===== src/rtl/decode_issue.sv =====
// Bundle decoder with dependency-aware issue grouping. Optional macro
// DECODE_ISSUE_SPLIT_EN enables intra-bundle dependency splitting and o_split_cnt.
module decode_issue #(
  parameter int LANES = 2,
  parameter int CNT_W = 16,
  localparam int DEC_W = 55
) (
  input  logic                   i_clk,
  input  logic                   i_rst_n,
  input  logic                   i_flush,
  input  logic                   i_valid,
  output logic                   o_ready,
  input  logic [LANES*32-1:0]    i_insts,
  output logic                   o_valid,
  input  logic                   i_ready,
  output logic [LANES*DEC_W-1:0] o_decode,
  output logic [LANES-1:0]       o_lane_valid,
  output logic [LANES-1:0]       o_illegal,
  output logic [CNT_W-1:0]       o_split_cnt
);

  // Per-lane decode word, LSB first: alu_op[2:0], alu_src, reg_write, mem_to_reg,
  // mem_read, mem_write, dst[4:0], src0[4:0], src1[4:0], imm[31:0].
  localparam int F_RW  = 4;
  localparam int F_DST = 8;
  localparam int F_S0  = 13;
  localparam int F_S1  = 18;

  typedef enum logic {RUN, SPLIT} state_t;

  state_t                       state_q, state_d;
  logic                         valid_q, valid_d;
  logic [LANES-1:0][DEC_W-1:0]  bundle_q, bundle_d, new_dec;
  logic [LANES-1:0]             ill_q, ill_d, new_ill;
  logic [LANES-1:0]             lane_valid_q, lane_valid_d;
  logic [LANES-1:0]             pending_q, pending_d;
  logic [LANES-1:0]             grp_pend, grp_mask;
  logic                         accept, consume;

  function automatic logic [DEC_W:0] decode_inst(input logic [31:0] inst);
    logic [2:0]  alu_op;
    logic        alu_src, rw, m2r, mr, mw, ill;
    logic [4:0]  dst, s0, s1;
    logic [31:0] imm;
    alu_op = 3'b000;
    alu_src = 1'b0;
    rw = 1'b0;
    m2r = 1'b0;
    mr = 1'b0;
    mw = 1'b0;
    ill = 1'b0;
    dst = inst[11:7];
    s0 = inst[19:15];
    s1 = 5'd0;
    imm = 32'd0;
    case (inst[6:0])
      7'b0110011: begin
        s1 = inst[24:20];
        rw = 1'b1;
        m2r = 1'b1;
        case ({inst[31:25], inst[14:12]})
          10'b0000000_000: alu_op = 3'b001;
          10'b0100000_000: alu_op = 3'b010;
          10'b0000000_100: alu_op = 3'b011;
          10'b0100000_101: alu_op = 3'b101;
          default:         ill = 1'b1;
        endcase
      end
      7'b0010011: begin
        alu_src = 1'b1;
        rw = 1'b1;
        m2r = 1'b1;
        imm = {{20{inst[31]}}, inst[31:20]};
        case (inst[14:12])
          3'b000:  alu_op = 3'b001;
          3'b111:  alu_op = 3'b100;
          default: ill = 1'b1;
        endcase
      end
      7'b0000011: begin
        alu_op = 3'b001;
        alu_src = 1'b1;
        rw = 1'b1;
        mr = 1'b1;
        imm = {{20{inst[31]}}, inst[31:20]};
        ill = (inst[14:12] != 3'b010);
      end
      7'b0100011: begin
        alu_op = 3'b001;
        alu_src = 1'b1;
        mw = 1'b1;
        dst = 5'd0;
        s1 = inst[24:20];
        imm = {{20{inst[31]}}, inst[31:25], inst[11:7]};
        ill = (inst[14:12] != 3'b010);
      end
      default: ill = 1'b1;
    endcase
    if (ill) begin
      decode_inst = '0;
      decode_inst[DEC_W] = 1'b1;
    end else begin
      decode_inst = {1'b0, imm, s1, s0, dst, mw, mr, m2r, rw, alu_src, alu_op};
    end
  endfunction

  always_comb begin
    for (int l = 0; l < LANES; l++) begin
      {new_ill[l], new_dec[l]} = decode_inst(i_insts[l*32 +: 32]);
    end
  end

  assign o_ready = (state_q == RUN) & ~i_flush & (~valid_q | i_ready);
  assign accept  = i_valid & o_ready;
  assign consume = valid_q & i_ready;

  // In RUN the group is formed from the incoming bundle; in SPLIT from what remains.
  assign grp_pend = (state_q == SPLIT) ? pending_q : '1;

`ifdef DECODE_ISSUE_SPLIT_EN
  logic [LANES-1:0][DEC_W-1:0] grp_dec;
  logic [CNT_W-1:0]            cnt_q, cnt_d;

  assign grp_dec = (state_q == SPLIT) ? bundle_q : new_dec;

  always_comb begin
    logic stop, dep;
    grp_mask = '0;
    stop = 1'b0;
    for (int k = 0; k < LANES; k++) begin
      dep = 1'b0;
      for (int j = 0; j < k; j++) begin
        if (grp_mask[j] && grp_dec[j][F_RW] && (grp_dec[j][F_DST +: 5] != 5'd0) &&
            ((grp_dec[j][F_DST +: 5] == grp_dec[k][F_S0 +: 5]) ||
             (grp_dec[j][F_DST +: 5] == grp_dec[k][F_S1 +: 5])))
          dep = 1'b1;
      end
      if (grp_pend[k] && !stop) begin
        if (dep) stop = 1'b1;
        else     grp_mask[k] = 1'b1;
      end
    end
  end

  always_ff @(posedge i_clk or negedge i_rst_n) begin
    if (!i_rst_n) cnt_q <= '0;
    else          cnt_q <= cnt_d;
  end

  assign o_split_cnt = cnt_q;
`else
  assign grp_mask    = grp_pend;
  assign o_split_cnt = '0;
`endif

  always_comb begin
    state_d      = state_q;
    valid_d      = valid_q;
    bundle_d     = bundle_q;
    ill_d        = ill_q;
    lane_valid_d = lane_valid_q;
    pending_d    = pending_q;
`ifdef DECODE_ISSUE_SPLIT_EN
    cnt_d        = cnt_q;
`endif
    if (i_flush) begin
      state_d      = RUN;
      valid_d      = 1'b0;
      lane_valid_d = '0;
      pending_d    = '0;
    end else begin
      case (state_q)
        RUN: begin
          if (accept) begin
            bundle_d     = new_dec;
            ill_d        = new_ill;
            valid_d      = 1'b1;
            lane_valid_d = grp_mask;
            pending_d    = ~grp_mask;
            if (grp_mask != '1) begin
              state_d = SPLIT;
`ifdef DECODE_ISSUE_SPLIT_EN
              if (cnt_q != '1) cnt_d = cnt_q + 1'b1;
`endif
            end
          end else if (consume) begin
            valid_d      = 1'b0;
            lane_valid_d = '0;
          end
        end
        SPLIT: begin
          if (consume) begin
            lane_valid_d = grp_mask;
            pending_d    = pending_q & ~grp_mask;
            if ((pending_q & ~grp_mask) == '0) state_d = RUN;
          end
        end
        default: state_d = RUN;
      endcase
    end
  end

  always_ff @(posedge i_clk or negedge i_rst_n) begin
    if (!i_rst_n) begin
      state_q      <= RUN;
      valid_q      <= 1'b0;
      bundle_q     <= '0;
      ill_q        <= '0;
      lane_valid_q <= '0;
      pending_q    <= '0;
    end else begin
      state_q      <= state_d;
      valid_q      <= valid_d;
      bundle_q     <= bundle_d;
      ill_q        <= ill_d;
      lane_valid_q <= lane_valid_d;
      pending_q    <= pending_d;
    end
  end

  // Lanes not issued in the current group present an all-zero decode.
  always_comb begin
    for (int l = 0; l < LANES; l++) begin
      o_decode[l*DEC_W +: DEC_W] = lane_valid_q[l] ? bundle_q[l] : '0;
    end
  end

  assign o_valid      = valid_q;
  assign o_lane_valid = lane_valid_q;
  assign o_illegal    = ill_q & lane_valid_q;

endmodule


===== config.mk =====
export PLATFORM = asap7
export DESIGN_NAME = decode_issue
export DESIGN_NICKNAME = d
export VERILOG_FILES = /design/src/rtl/decode_issue.sv
export SDC_FILE = /design/constraint.sdc
export NUM_CORES = 1
export LEC_CHECK = 0
export BUFFER_PORTS_ARGS = -buffer_cell BUFx2_ASAP7_75t_R
export CAP_MARGIN = 20
export CORE_MARGIN = 1.5
export CORE_UTILIZATION = 40
export CORNER = BC
export DETAILED_ROUTE_END_ITERATION = 8
export PLACE_DENSITY = 0.72
export SLEW_MARGIN = 20
export SYNTH_ARGS = -nofsm -noshare
export SYNTH_HDL_FRONTEND = slang
export SYNTH_SLANG_ARGS = --single-unit

===== constraint.sdc =====
# times in ps, capacitances in fF
create_clock -name i_clk -period 600 [get_ports i_clk]
set_clock_uncertainty 10 [all_clocks]
set_input_delay 120 -clock i_clk [delete_from_list [all_inputs] [get_ports i_clk]]
set_output_delay 120 -clock i_clk [all_outputs]
set_load 0.5 [all_outputs]

==> impl_results.md, run 1 <==
- DRT Pass-1 Iters: 4
- Final Util: 0.514
- Worst VDD drop: 0.00140 V
- Pins Over Slew Limit: 0
- Hold Fails Final Rpt: 0
- Rows: 46
- Tot GR Track Use: 0.0795
- Worst hold start: bundle_q[15]$_DFFE_PN0P_
- Iter 0 DRT Violations: 147
- Antenna diodes: 0
- Chip Width: 15.6 um
- R2r setup slk: 270 ps
- Cts bufs inserted: 9
- Final setup violation count: 0
- PnR worst setup slack: 221 ps
- WL/cell: 2.08 um
- Post-route cell area: 80.4 sq um
- Starting Density: 0.408
- Seq/Total Area, Yosys: 0.446
- Critical path's top delay family: buffers and inverters
- Gr ovfl total: 0
- Buf/Inv on CP: 2
- Setup repair bufs after CTS: 0
- Post-synthesis simple-gate area fraction: 0.209
- Hold-fix buffers, CTS: 0
- Routed Antenna Nets: 0
- Non-Filler Instances: 781
- Via count: just over 5000
- Via-to-Cell Ratio: 6.46
- Largest stage delay on the critical path: between 60 and 70 ps
- CTS Root Cell: BUFx4
- Post-synthesis adder-cell area fraction: 0
- Worst Hold End: bundle_q[15]$_DFFE_PN0P_
- Port bufs: 184
- Most frequent cells in the layout: 185 x BUFx2, 83 x NOR2x1, 75 x DFFASRHQNx1, 75 x TIEHIx1, 67 x INVx1
- Top cells by area, synth: DFFASRHQNx1 45%, NOR2x1 11%, BUFx2 9.0%
- Area grow syn2layout: 26.1%
- WHS: 30.0 ps
- Share of cells above drive strength 1: 0.334
- Post-Place Cells: around 760
- HPWL Detailed: 1270 um
- Cell Chain, Critical Path: BUFx3 > NOR2x1 > BUFx2
- Switching power total: 0.111 mW
- GPL Wtd Cong: 0.545
- Skew-Pair Late Insertion Delay: slightly below 50 ps
- H-Tree Depth: 3
- CP Launch Type: flop
- Leakage: 36.6 nW
- Synthesized area: 63.7 sq um
- FILL cells: 852
- Max FO, Critical Path: 40
- Compound-Gate Fraction of Synth Area: 0.189
- Post-place setup slack: 214 ps
- CP endpoint kind: primary output
- Hold path depth: 1
- Remaining DRCs: 0
- Area fraction of the dominant cell type after synthesis: 0.446
- Worst path slowest cell: NOR2x1
- Setup TNS Final: 0 ps
- Fmax: 2.64 GHz
- First-pass GRT wire length: roughly 2500 um
- Synthesized netlist cell count: between 400 and 500
- WS Path Type: flop to primary output
- Post-CTS sizing: 0
- Final wirelength: 1630 um
- Slew @ Worst Pin: 155 ps
- Slew margin rel.: 0.515
- Most common cell after layout, fill and taps aside: BUFx2
- Post-synthesis sequential element count: 75
- Cell variety after synth: 30
- Largest family of logic cells by synthesized area: simple AND/OR/NAND/NOR gates
- Core Box Area: around 160 sq um
- I/O pin count: 201
- Clk buf depth: 2
- Final Critical Period: 379 ps
- Post-DP Area: 77.8 sq um
- CTS sink cnt: 75
- Maximum number of pins on one net before global-route repair: 76
- Worst-path clk slew: 19 ps
- Power per cell area: 3710 nW/um^2
- Min-delay worst type: flop to flop
- Clk pwr share: 0.445
- Cell taking the most area after synthesis: DFFASRHQNx1
- TritonCTS clock tree: done
- Number of max-cap violations: 0
- FF-to-FF Start: state_q$_DFF_PN0_
- Int Pwr: 0.187 mW
- Ys Warns: 1
- FF/Latch Area: 28.4 sq um
- Status: finished clean
- RSZ-0062 raised after global routing: no
- Die Area: 244 sq um
- Worst Path Arrival: 249 ps
- Syn_area_per_cell: about 0.13 sq um
- Vias in the first global route: about 4800
- Worst r2r path cells: 5
- Reg power frac: 0.359
- Tcrit/Tclk final: 0.631
- XOR/XNOR Fraction of Synth Area: 0.0101
- Multi-input logic area: 26.1 sq um
- Tot Pwr: around 0.3 mW
- R2r endpoint: bundle_q[63]$_DFFE_PN0P_
- Sw frac: 0.371
- Die Y: 15.6 um
- # nets final: 753
- Req. time, crit path: 470 ps
- Combinational power share: 0.196
## routing by layer
layer,up-vias,global-route usage,wire length [um]
M7,-,0,0
M6,0,0,0
M5,0,0.0315,98
M4,120,0.0399,214
M3,410,0.150,749
M2,2647,0.170,564
M1,1871,-,-
## synthesized netlist by cell type (all sizes together)
cell and count:
INV 67, AO22 18, AO21 16, AND5 3
OR4 4, OA21 3, OR3 4, BUF 84
NAND3 1, OAI22 13, NOR2 83, OA211 1
TIEHI 1, AOI21 5, OA31 1, XOR2 4
OAI21 2, NOR3 1, OR2 2, NAND2 17
AND4 6, AO32 40, AND3 13, AO221 2
AND2 12, DFFASRHQN 75, TIELO 1
## power groups by stage
stage / clock [mW] / sequential, mW / combinational [mW]
floorplan: 0 / 0.110 / 0.0387
global placement: 0 / 0.110 / 0.0556
detailed placement: 0 / 0.110 / 0.0562
CTS: 0.134 / 0.107 / 0.0563
global route: 0.141 / 0.107 / 0.0617
finish: 0.133 / 0.107 / 0.0583
## registers in the layout, indices dropped and copies added (netlist names)
register and count:
o_lane_valid 1, bundle_q 70, o_valid 1, ill_q 2, state_q 1
## layout make-up
type                    count  share of cell area
well taps                  92              0.0334
flip-flops and latches     75               0.354
repair buffers            189               0.178
clock buffers              12              0.0174
inverters                  67              0.0365
clock inverters             4             0.00726
multi-input cells         251               0.324
tie cells                  91              0.0495
## cell families (layout without fill, tap and decap cells)
logic type                Yosys count  in the layout
AOI/OAI and AO/OA                 101            101
and+or+nand+nor                   146            146
DFF                                75             75
xor gates and xnor gates            4              4
other                               2             91
buffers and inverters             151            272
## worst max-delay path by stage
| stage | endpoint | depth (start not counted) | start | slack [ps] |
|---|---|---|---|---|
| detailed placement | bundle_q[75]$_DFFE_PN0P_ | 6 | i_ready | 214 |
| CTS | o_decode[109] | 3 | o_lane_valid[0]$_DFFE_PN0P_ | 224 |
| global route | o_decode[102] | 3 | o_lane_valid[0]$_DFFE_PN0P_ | 211 |
| finish | o_decode[109] | 3 | o_lane_valid[0]$_DFFE_PN0P_ | 221 |
| floorplan | o_ready | 3 | i_ready | 308 |
| global placement | bundle_q[74]$_DFFE_PN0P_ | 6 | i_ready | 217 |
(Power assumes the default switching activity.)
==> inputs of run 2 (changes only) <==
==> constraint.sdc (replaced) <==
# times in ps, capacitances in fF
create_clock -name i_clk -period 363 [get_ports i_clk]
set_clock_uncertainty 10 [all_clocks]
set_input_delay 72.6 -clock i_clk [delete_from_list [all_inputs] [get_ports i_clk]]
set_output_delay 72.6 -clock i_clk [all_outputs]
set_load 0.5 [all_outputs]
==> run 2 against run 1 <==
Net effect:
- combinational power rose by 62%
- first-iteration DRC count grew 19%
- hold slack got worse by 6.4 ps
- non-clock buffer count up 2
- wire length grew 5.1%
- cell count up 0.26%
- sequential share of layout area about the same
- setup slack got worse by 190 ps
- core utilization hardly changed
==> impl_results.md, run 2 (synthesized netlist as in run 1, its figures left out) <==
- Status: finished clean (unchanged)
- WHS: 23.5 ps (was 30.0 ps)
- Fmax: between 2 and 3 GHz
- First-pass GRT wire length: 2590 um (was 2500 um)
- Via count: 5177 (was 5048)
- Post-route cell area: 80.4 sq um (about the same)
- Port bufs: 184 (unchanged)
- Hold Fails Final Rpt: 0 (unchanged)
- Tot GR Track Use: 0.0828 (was 0.0795)
- Setup TNS Final: 0 ps (unchanged)
- Die Y: 15.6 um (unchanged)
- Final Critical Period: 335 ps
- Hold-fix buffers, CTS: 0 (unchanged)
- Setup repair bufs after CTS: 0 (unchanged)
- HPWL Detailed: 1310 um (was 1270 um)
- M4 Use GR: 0.0327 (was 0.0399)
- Number of max-cap violations: 0 (unchanged)
- Tcrit/Tclk final: 0.922
- I/O pin count: 201 (unchanged)
- Worst VDD drop: 0.00176 V (was 0.00140 V)
- Most Used Layer, Global Route: M2 (unchanged)
- Global Route M2 Usage: 0.183 (was 0.170)
- Most frequent cells in the layout: 185 x BUFx2, 83 x NOR2x1, 75 x DFFASRHQNx1, 75 x TIEHIx1, 67 x INVx1 (unchanged)
- Post-DP Area: 78.3 sq um (was 77.8 sq um)
- CP Launch Type: flop (unchanged)
- Area grow syn2layout: 26.1% (about the same)
- Largest register FFs: 70 (unchanged)
- # nets final: 755 (was 753)
- Req. time, crit path: 280 ps (was 470 ps)
- Leakage: 36.8 nW (was 36.6 nW)
- Most common cell after layout, fill and taps aside: BUFx2 (unchanged)
- Max FO, Critical Path: 21 (was 40)
- Routed Antenna Nets: 0 (unchanged)
- M3 Use GR: 0.156 (was 0.150)
- Final wirelength: 1710 um (was 1630 um)
- DRT Pass-1 Iters: 4 (unchanged)
- RSZ-0062 raised after global routing: no (unchanged)
- GPL Wtd Cong: 0.546 (was 0.545)
- WL/cell: 2.18 um (was 2.08 um)
- WS Path Type: flop to primary output (unchanged)
- Worst Path Arrival: 252 ps (was 249 ps)
- Core Box Area: 156 sq um (unchanged)
- Reg with most FFs: bundle_q (unchanged)
- FILL cells: 812 (was 852)
- R2r endpoint: bundle_q[64]$_DFFE_PN0P_ (was bundle_q[63]$_DFFE_PN0P_)
- Gr ovfl total: 0 (unchanged)
- R2r setup slk: 123 ps (was 270 ps)
- Post-CTS sizing: 0 (unchanged)
- Iter 0 DRT Violations: 175 (was 147)
- CP endpoint kind: primary output (unchanged)
- CTS sink cnt: 75 (unchanged)
- H-Tree Depth: 3 (unchanged)
- Slew margin rel.: 0.567 (was 0.515)
- Power per cell area: 6550 nW/um^2 (was 3710 nW/um^2)
- Slew @ Worst Pin: 139 ps (was 155 ps)
- Via-to-Cell Ratio: 6.61 (was 6.46)
- Rows: 46 (unchanged)
- Skew-Pair Late Insertion Delay: 47 ps (was 48 ps)
- Min-delay worst type: primary input to asynchronous set/reset pin (was flop to flop)
- Cts bufs inserted: 9 (unchanged)
- TritonCTS clock tree: done (unchanged)
- Final setup violation count: 0 (unchanged)
- Remaining DRCs: 0 (unchanged)
- Worst Setup EP: o_decode[41] (was o_decode[109])
- Worst-path clk slew: 18 ps (was 19 ps)
- CP startpoint: o_lane_valid[0]$_DFFE_PN0P_ (unchanged)
- Maximum number of pins on one net before global-route repair: 76 (unchanged)
- Share of cells above drive strength 1: 0.336 (was 0.334)
- Antenna diodes: 0 (unchanged)
- Chip Width: 15.6 um (unchanged)
- CTS Root Cell: BUFx4 (unchanged)
- Biggest regs: bundle_q (70), ill_q (2) (unchanged)
- Pins Over Slew Limit: 0 (unchanged)
- FF-to-FF Start: state_q$_DFF_PN0_ (unchanged)
- Starting Density: 0.408 (unchanged)
- Die Area: 244 sq um (unchanged)
- Worst r2r path cells: 4 (was 5)
- Clk buf depth: 2 (unchanged)
- Vias in the first global route: 4804 (was 4755)
[run 2: changes by cell type in the layout (fill, tap and decap cells not counted), sizes merged]
cell,previous run,this run
BUF,201,205
CKINVDC,1,0
INV,70,69
[run 2: worst min path at each step]
stage	endpoint	from	slack [ps]
floorplan	bundle_q[15]$_DFFE_PN0P_	bundle_q[15]$_DFFE_PN0P_	28
global placement	bundle_q[15]$_DFFE_PN0P_	bundle_q[15]$_DFFE_PN0P_	29
detailed placement	bundle_q[6]$_DFFE_PN0P_	bundle_q[6]$_DFFE_PN0P_	30
CTS	bundle_q[72]$_DFFE_PN0P_	i_insts[51]	23
global route	bundle_q[72]$_DFFE_PN0P_	i_insts[51]	21
finish	bundle_q[71]$_DFFE_PN0P_	i_rst_n	24
[run 2: cell type report]
cell class / count / area, sq um / area share
inverters: 67 / 2.93 / 0.0365
repair buffers: 191 / 14.2 / 0.177
clock buffers: 14 / 1.92 / 0.0240
flip-flops and latches: 75 / 28.4 / 0.354
multi-input cells: 251 / 26.1 / 0.324
clock inverters: 2 / 0.146 / 0.00181
well taps: 92 / 2.68 / 0.0334
tie cells: 91 / 3.98 / 0.0495
[run 2: critical path: stages, from the launching register on]
cell         delay, ps
DFFASRHQNx1         99
NOR2x1              72
BUFx2               30
[run 2: metrics by stage]
stage | utilization | worst slack (ps) | instances | power [mW]
after global routing | 0.514 | 17.3 | 783 | 0.544
after detailed placement | 0.501 | 83.9 | 767 | 0.279
after floorplan | - | 119 | 568 | 0.246
after global placement | 0.501 | 87.5 | 767 | 0.278
final | 0.514 | 28.4 | 783 | 0.526
after CTS | 0.514 | 29.9 | 783 | 0.528
[run 2: where the power goes]
part           switching, mW  leakage (nW)  internal, mW
sequential           0.00503          7.54         0.175
clock                  0.112          1.74         0.139
combinational         0.0613          27.6        0.0332
total                  0.178          36.8         0.348
[run 2: routing by layer]
layer	routed length (um)	up-vias	share of wire
M7	0	-	0
M6	0	0	0
M5	104	0	0.061
M4	214	126	0.13
M3	797	463	0.47
M2	593	2713	0.35
M1	-	1875	-
==> inputs of run 3 (changes only) <==
--- a/config.mk
+++ b/config.mk
@@ -5,7 +5,7 @@
 export SDC_FILE = /design/constraint.sdc
 export NUM_CORES = 1
 export LEC_CHECK = 0
-export BUFFER_PORTS_ARGS = -buffer_cell BUFx2_ASAP7_75t_R
+export BUFFER_PORTS_ARGS = -buffer_cell BUFx4_ASAP7_75t_R
 export CAP_MARGIN = 20
 export CORE_MARGIN = 1.5
 export CORE_UTILIZATION = 40
==> run 3 against run 2 <==
Net effect:
- sequential power barely moved
- die area did not move
- hold slack improved by 1.6 ps
- critical endpoint is now o_decode[85]
==> impl_results.md, run 3 (synthesized netlist as in run 1, its figures left out) <==
- Status: finished clean (unchanged)
- Leakage: 43.3 nW (was 36.8 nW)
- R2r endpoint: bundle_q[74]$_DFFE_PN0P_ (was bundle_q[64]$_DFFE_PN0P_)
- Non-Filler Instances: 780 (was 783)
- Tcrit/Tclk final: 0.894 (was 0.922)
- CTS Root Cell: BUFx4 (unchanged)
- Final Critical Period: 325 ps (was 335 ps)
- Final setup violation count: 0 (unchanged)
- RSZ-0062 raised after global routing: no (unchanged)
- Slew margin rel.: 0.475 (was 0.567)
- TritonCTS clock tree: done (unchanged)
- Iter 0 DRT Violations: 145 (was 175)
- HPWL Detailed: 1300 um (was 1310 um)
- Cts bufs inserted: 9 (unchanged)
- Worst hold start: i_flush
- Pins Over Slew Limit: 0 (unchanged)
- Vias in the first global route: 4822 (was 4804)
- Fmax: 3.08 GHz (was 2.99 GHz)
- Most common cell after layout, fill and taps aside: BUFx4 (was BUFx2)
- Maximum number of pins on one net before global-route repair: 76 (unchanged)
- Most frequent cells in the layout: 193 x BUFx4, 83 x NOR2x1, 75 x DFFASRHQNx1, 75 x TIEHIx1, 67 x INVx1 (was 185 x BUFx2, 83 x NOR2x1, 75 x DFFASRHQNx1, 75 x TIEHIx1, 67 x INVx1)
- Antenna diodes: 0 (unchanged)
- Biggest regs: bundle_q (70), ill_q (2) (unchanged)
- Core Box Area: 156 sq um (unchanged)
- Remaining DRCs: 0 (unchanged)
- Port bufs: 184 (unchanged)
- Chip Width: 15.6 um (unchanged)
- FF-to-FF Start: state_q$_DFF_PN0_ (unchanged)
- H-Tree Depth: 3 (unchanged)
- Number of max-cap violations: 0 (unchanged)
- R2r setup slk: 121 ps (was 123 ps)
- Setup TNS Final: 0 ps (unchanged)
- CTS sink cnt: 75 (unchanged)
- Largest stage delay on the critical path: 84 ps (was 99 ps)
- Routed Antenna Nets: 0 (unchanged)
- Gr ovfl total: 0 (unchanged)
- Worst Path Arrival: 242 ps (was 252 ps)
- Setup repair bufs after CTS: 0 (unchanged)
- Hold Fails Final Rpt: 0 (unchanged)
- Max FO, Critical Path: 64 (was 21)
- Skew-Pair Late Insertion Delay: 48 ps (was 47 ps)
- CP endpoint kind: primary output (unchanged)
- Reg with most FFs: bundle_q (unchanged)
- Worst-path clk slew: 19 ps (was 18 ps)
- Power per cell area: 5950 nW/um^2 (was 6550 nW/um^2)
- CP Launch Type: flop (unchanged)
- Req. time, crit path: 280 ps (about the same)
- WS Path Type: flop to primary output (unchanged)
- Worst Hold End: o_valid$_DFFE_PN0P_
- Slew @ Worst Pin: 168 ps (was 139 ps)
- Post-CTS sizing: 0 (unchanged)
- Tot GR Track Use: 0.0829 (was 0.0828)
- Hold path depth: 2
- # nets final: 752 (was 755)
- First-pass GRT wire length: 2590 um (about the same)
- Worst path slowest cell: DFFASRHQNx1 (unchanged)
- Share of cells above drive strength 1: 0.333 (was 0.336)
- Rows: 46 (unchanged)
- Starting Density: 0.408 (unchanged)
- Clk buf depth: 2 (unchanged)
- WL/cell: 2.15 um (was 2.18 um)
- Via count: 5089 (was 5177)
- Cell Chain, Critical Path: BUFx24 > NOR2x1 > BUFx4 (was NOR2x1 > BUFx2)
- Die Y: 15.6 um (unchanged)
- WHS: 25.1 ps (was 23.5 ps)
- Area grow syn2layout: 34.0% (was 26.1%)
- Tot Pwr: 0.509 mW (was 0.526 mW)
- I/O pin count: 201 (unchanged)
- Via-to-Cell Ratio: 6.52 (was 6.61)
- Final wirelength: 1670 um (was 1710 um)
- Largest register FFs: 70 (unchanged)
- Worst VDD drop: 0.00264 V (was 0.00176 V)
- Min-delay worst type: primary input to flop (was primary input to asynchronous set/reset pin)
- GPL Wtd Cong: 0.546 (about the same)
- Worst r2r path cells: 5 (was 4)
- Die Area: 244 sq um (unchanged)
- DRT Pass-1 Iters: 4 (unchanged)
- Post-Place Cells: 764 (was 767)
- Hold-fix buffers, CTS: 0 (unchanged)
-- run 3: changes by cell type in the layout (fill, tap and decap cells not counted), sizes merged --
cell  previous run  this run
BUF            205       199
INV             69        72
-- run 3: per-layer routing --
| metal | vias up | share of wire | routed length (um) | global-route usage |
|---|---|---|---|---|
| M3 | 425 | 0.48 | 799 | 0.162 |
| M7 | - | 0 | 0 | 0 |
| M1 | 1869 | - | - | - |
| M4 | 118 | 0.12 | 201 | 0.0409 |
| M2 | 2677 | 0.35 | 594 | 0.175 |
| M6 | 0 | 0 | 0 | 0 |
| M5 | 0 | 0.047 | 79 | 0.0297 |
-- run 3: layout make-up --
class,count,area (sq um)
tie,91,3.98
multi-input combinational,251,26.1
fill,827,70.9
inverter,67,2.93
clock inverter,5,0.408
tap,92,2.68
sequential,75,28.4
clock buffer,11,1.39
timing repair buffer,188,19.5
-- run 3: how the worst max path moves through the flow --
stage / start / to / slack, ps / cells past startpoint
6_report: o_lane_valid[0]$_DFFE_PN0P_ / o_decode[85] / 38 / 3
4_1_cts: o_lane_valid[0]$_DFFE_PN0P_ / o_decode[98] / 41 / 2
5_1_grt: o_lane_valid[0]$_DFFE_PN0P_ / o_decode[108] / 30 / 2
3_3_place_gp: i_insts[3] / ill_q[0]$_DFFE_PN0P_ / 92 / 6
2_1_floorplan: o_lane_valid[0]$_DFFE_PN0P_ / o_decode[100] / 119 / 4
3_5_place_dp: i_insts[3] / ill_q[0]$_DFFE_PN0P_ / 89 / 6
-- run 3: stage by stage --
| stage | util | instance area, sq um | setup slack [ps] |
|---|---|---|---|
| after floorplan | - | 67.6 | 119 |
| after global placement | 0.535 | 83.6 | 92.3 |
| after detailed placement | 0.535 | 83.6 | 89.3 |
| after CTS | 0.547 | 85.4 | 41.1 |
| after global routing | 0.547 | 85.4 | 30.1 |
| final | 0.547 | 85.4 | 38.4 |
-- run 3: power by group --
part | internal, mW | leakage, nW | switching (mW)
clock network | 0.104 | 1.44 | 0.118
registers | 0.175 | 7.54 | 0.00399
logic | 0.0461 | 34.4 | 0.0613
-- run 3: worst max-delay path: cells and delay by family, from the launching register on --
| family | cells | cell delay (ps) |
|---|---|---|
| buffers and inverters | 2 | 62 |
| flip-flops | 1 | 84 |
| AND/OR/NAND/NOR | 1 | 20 |
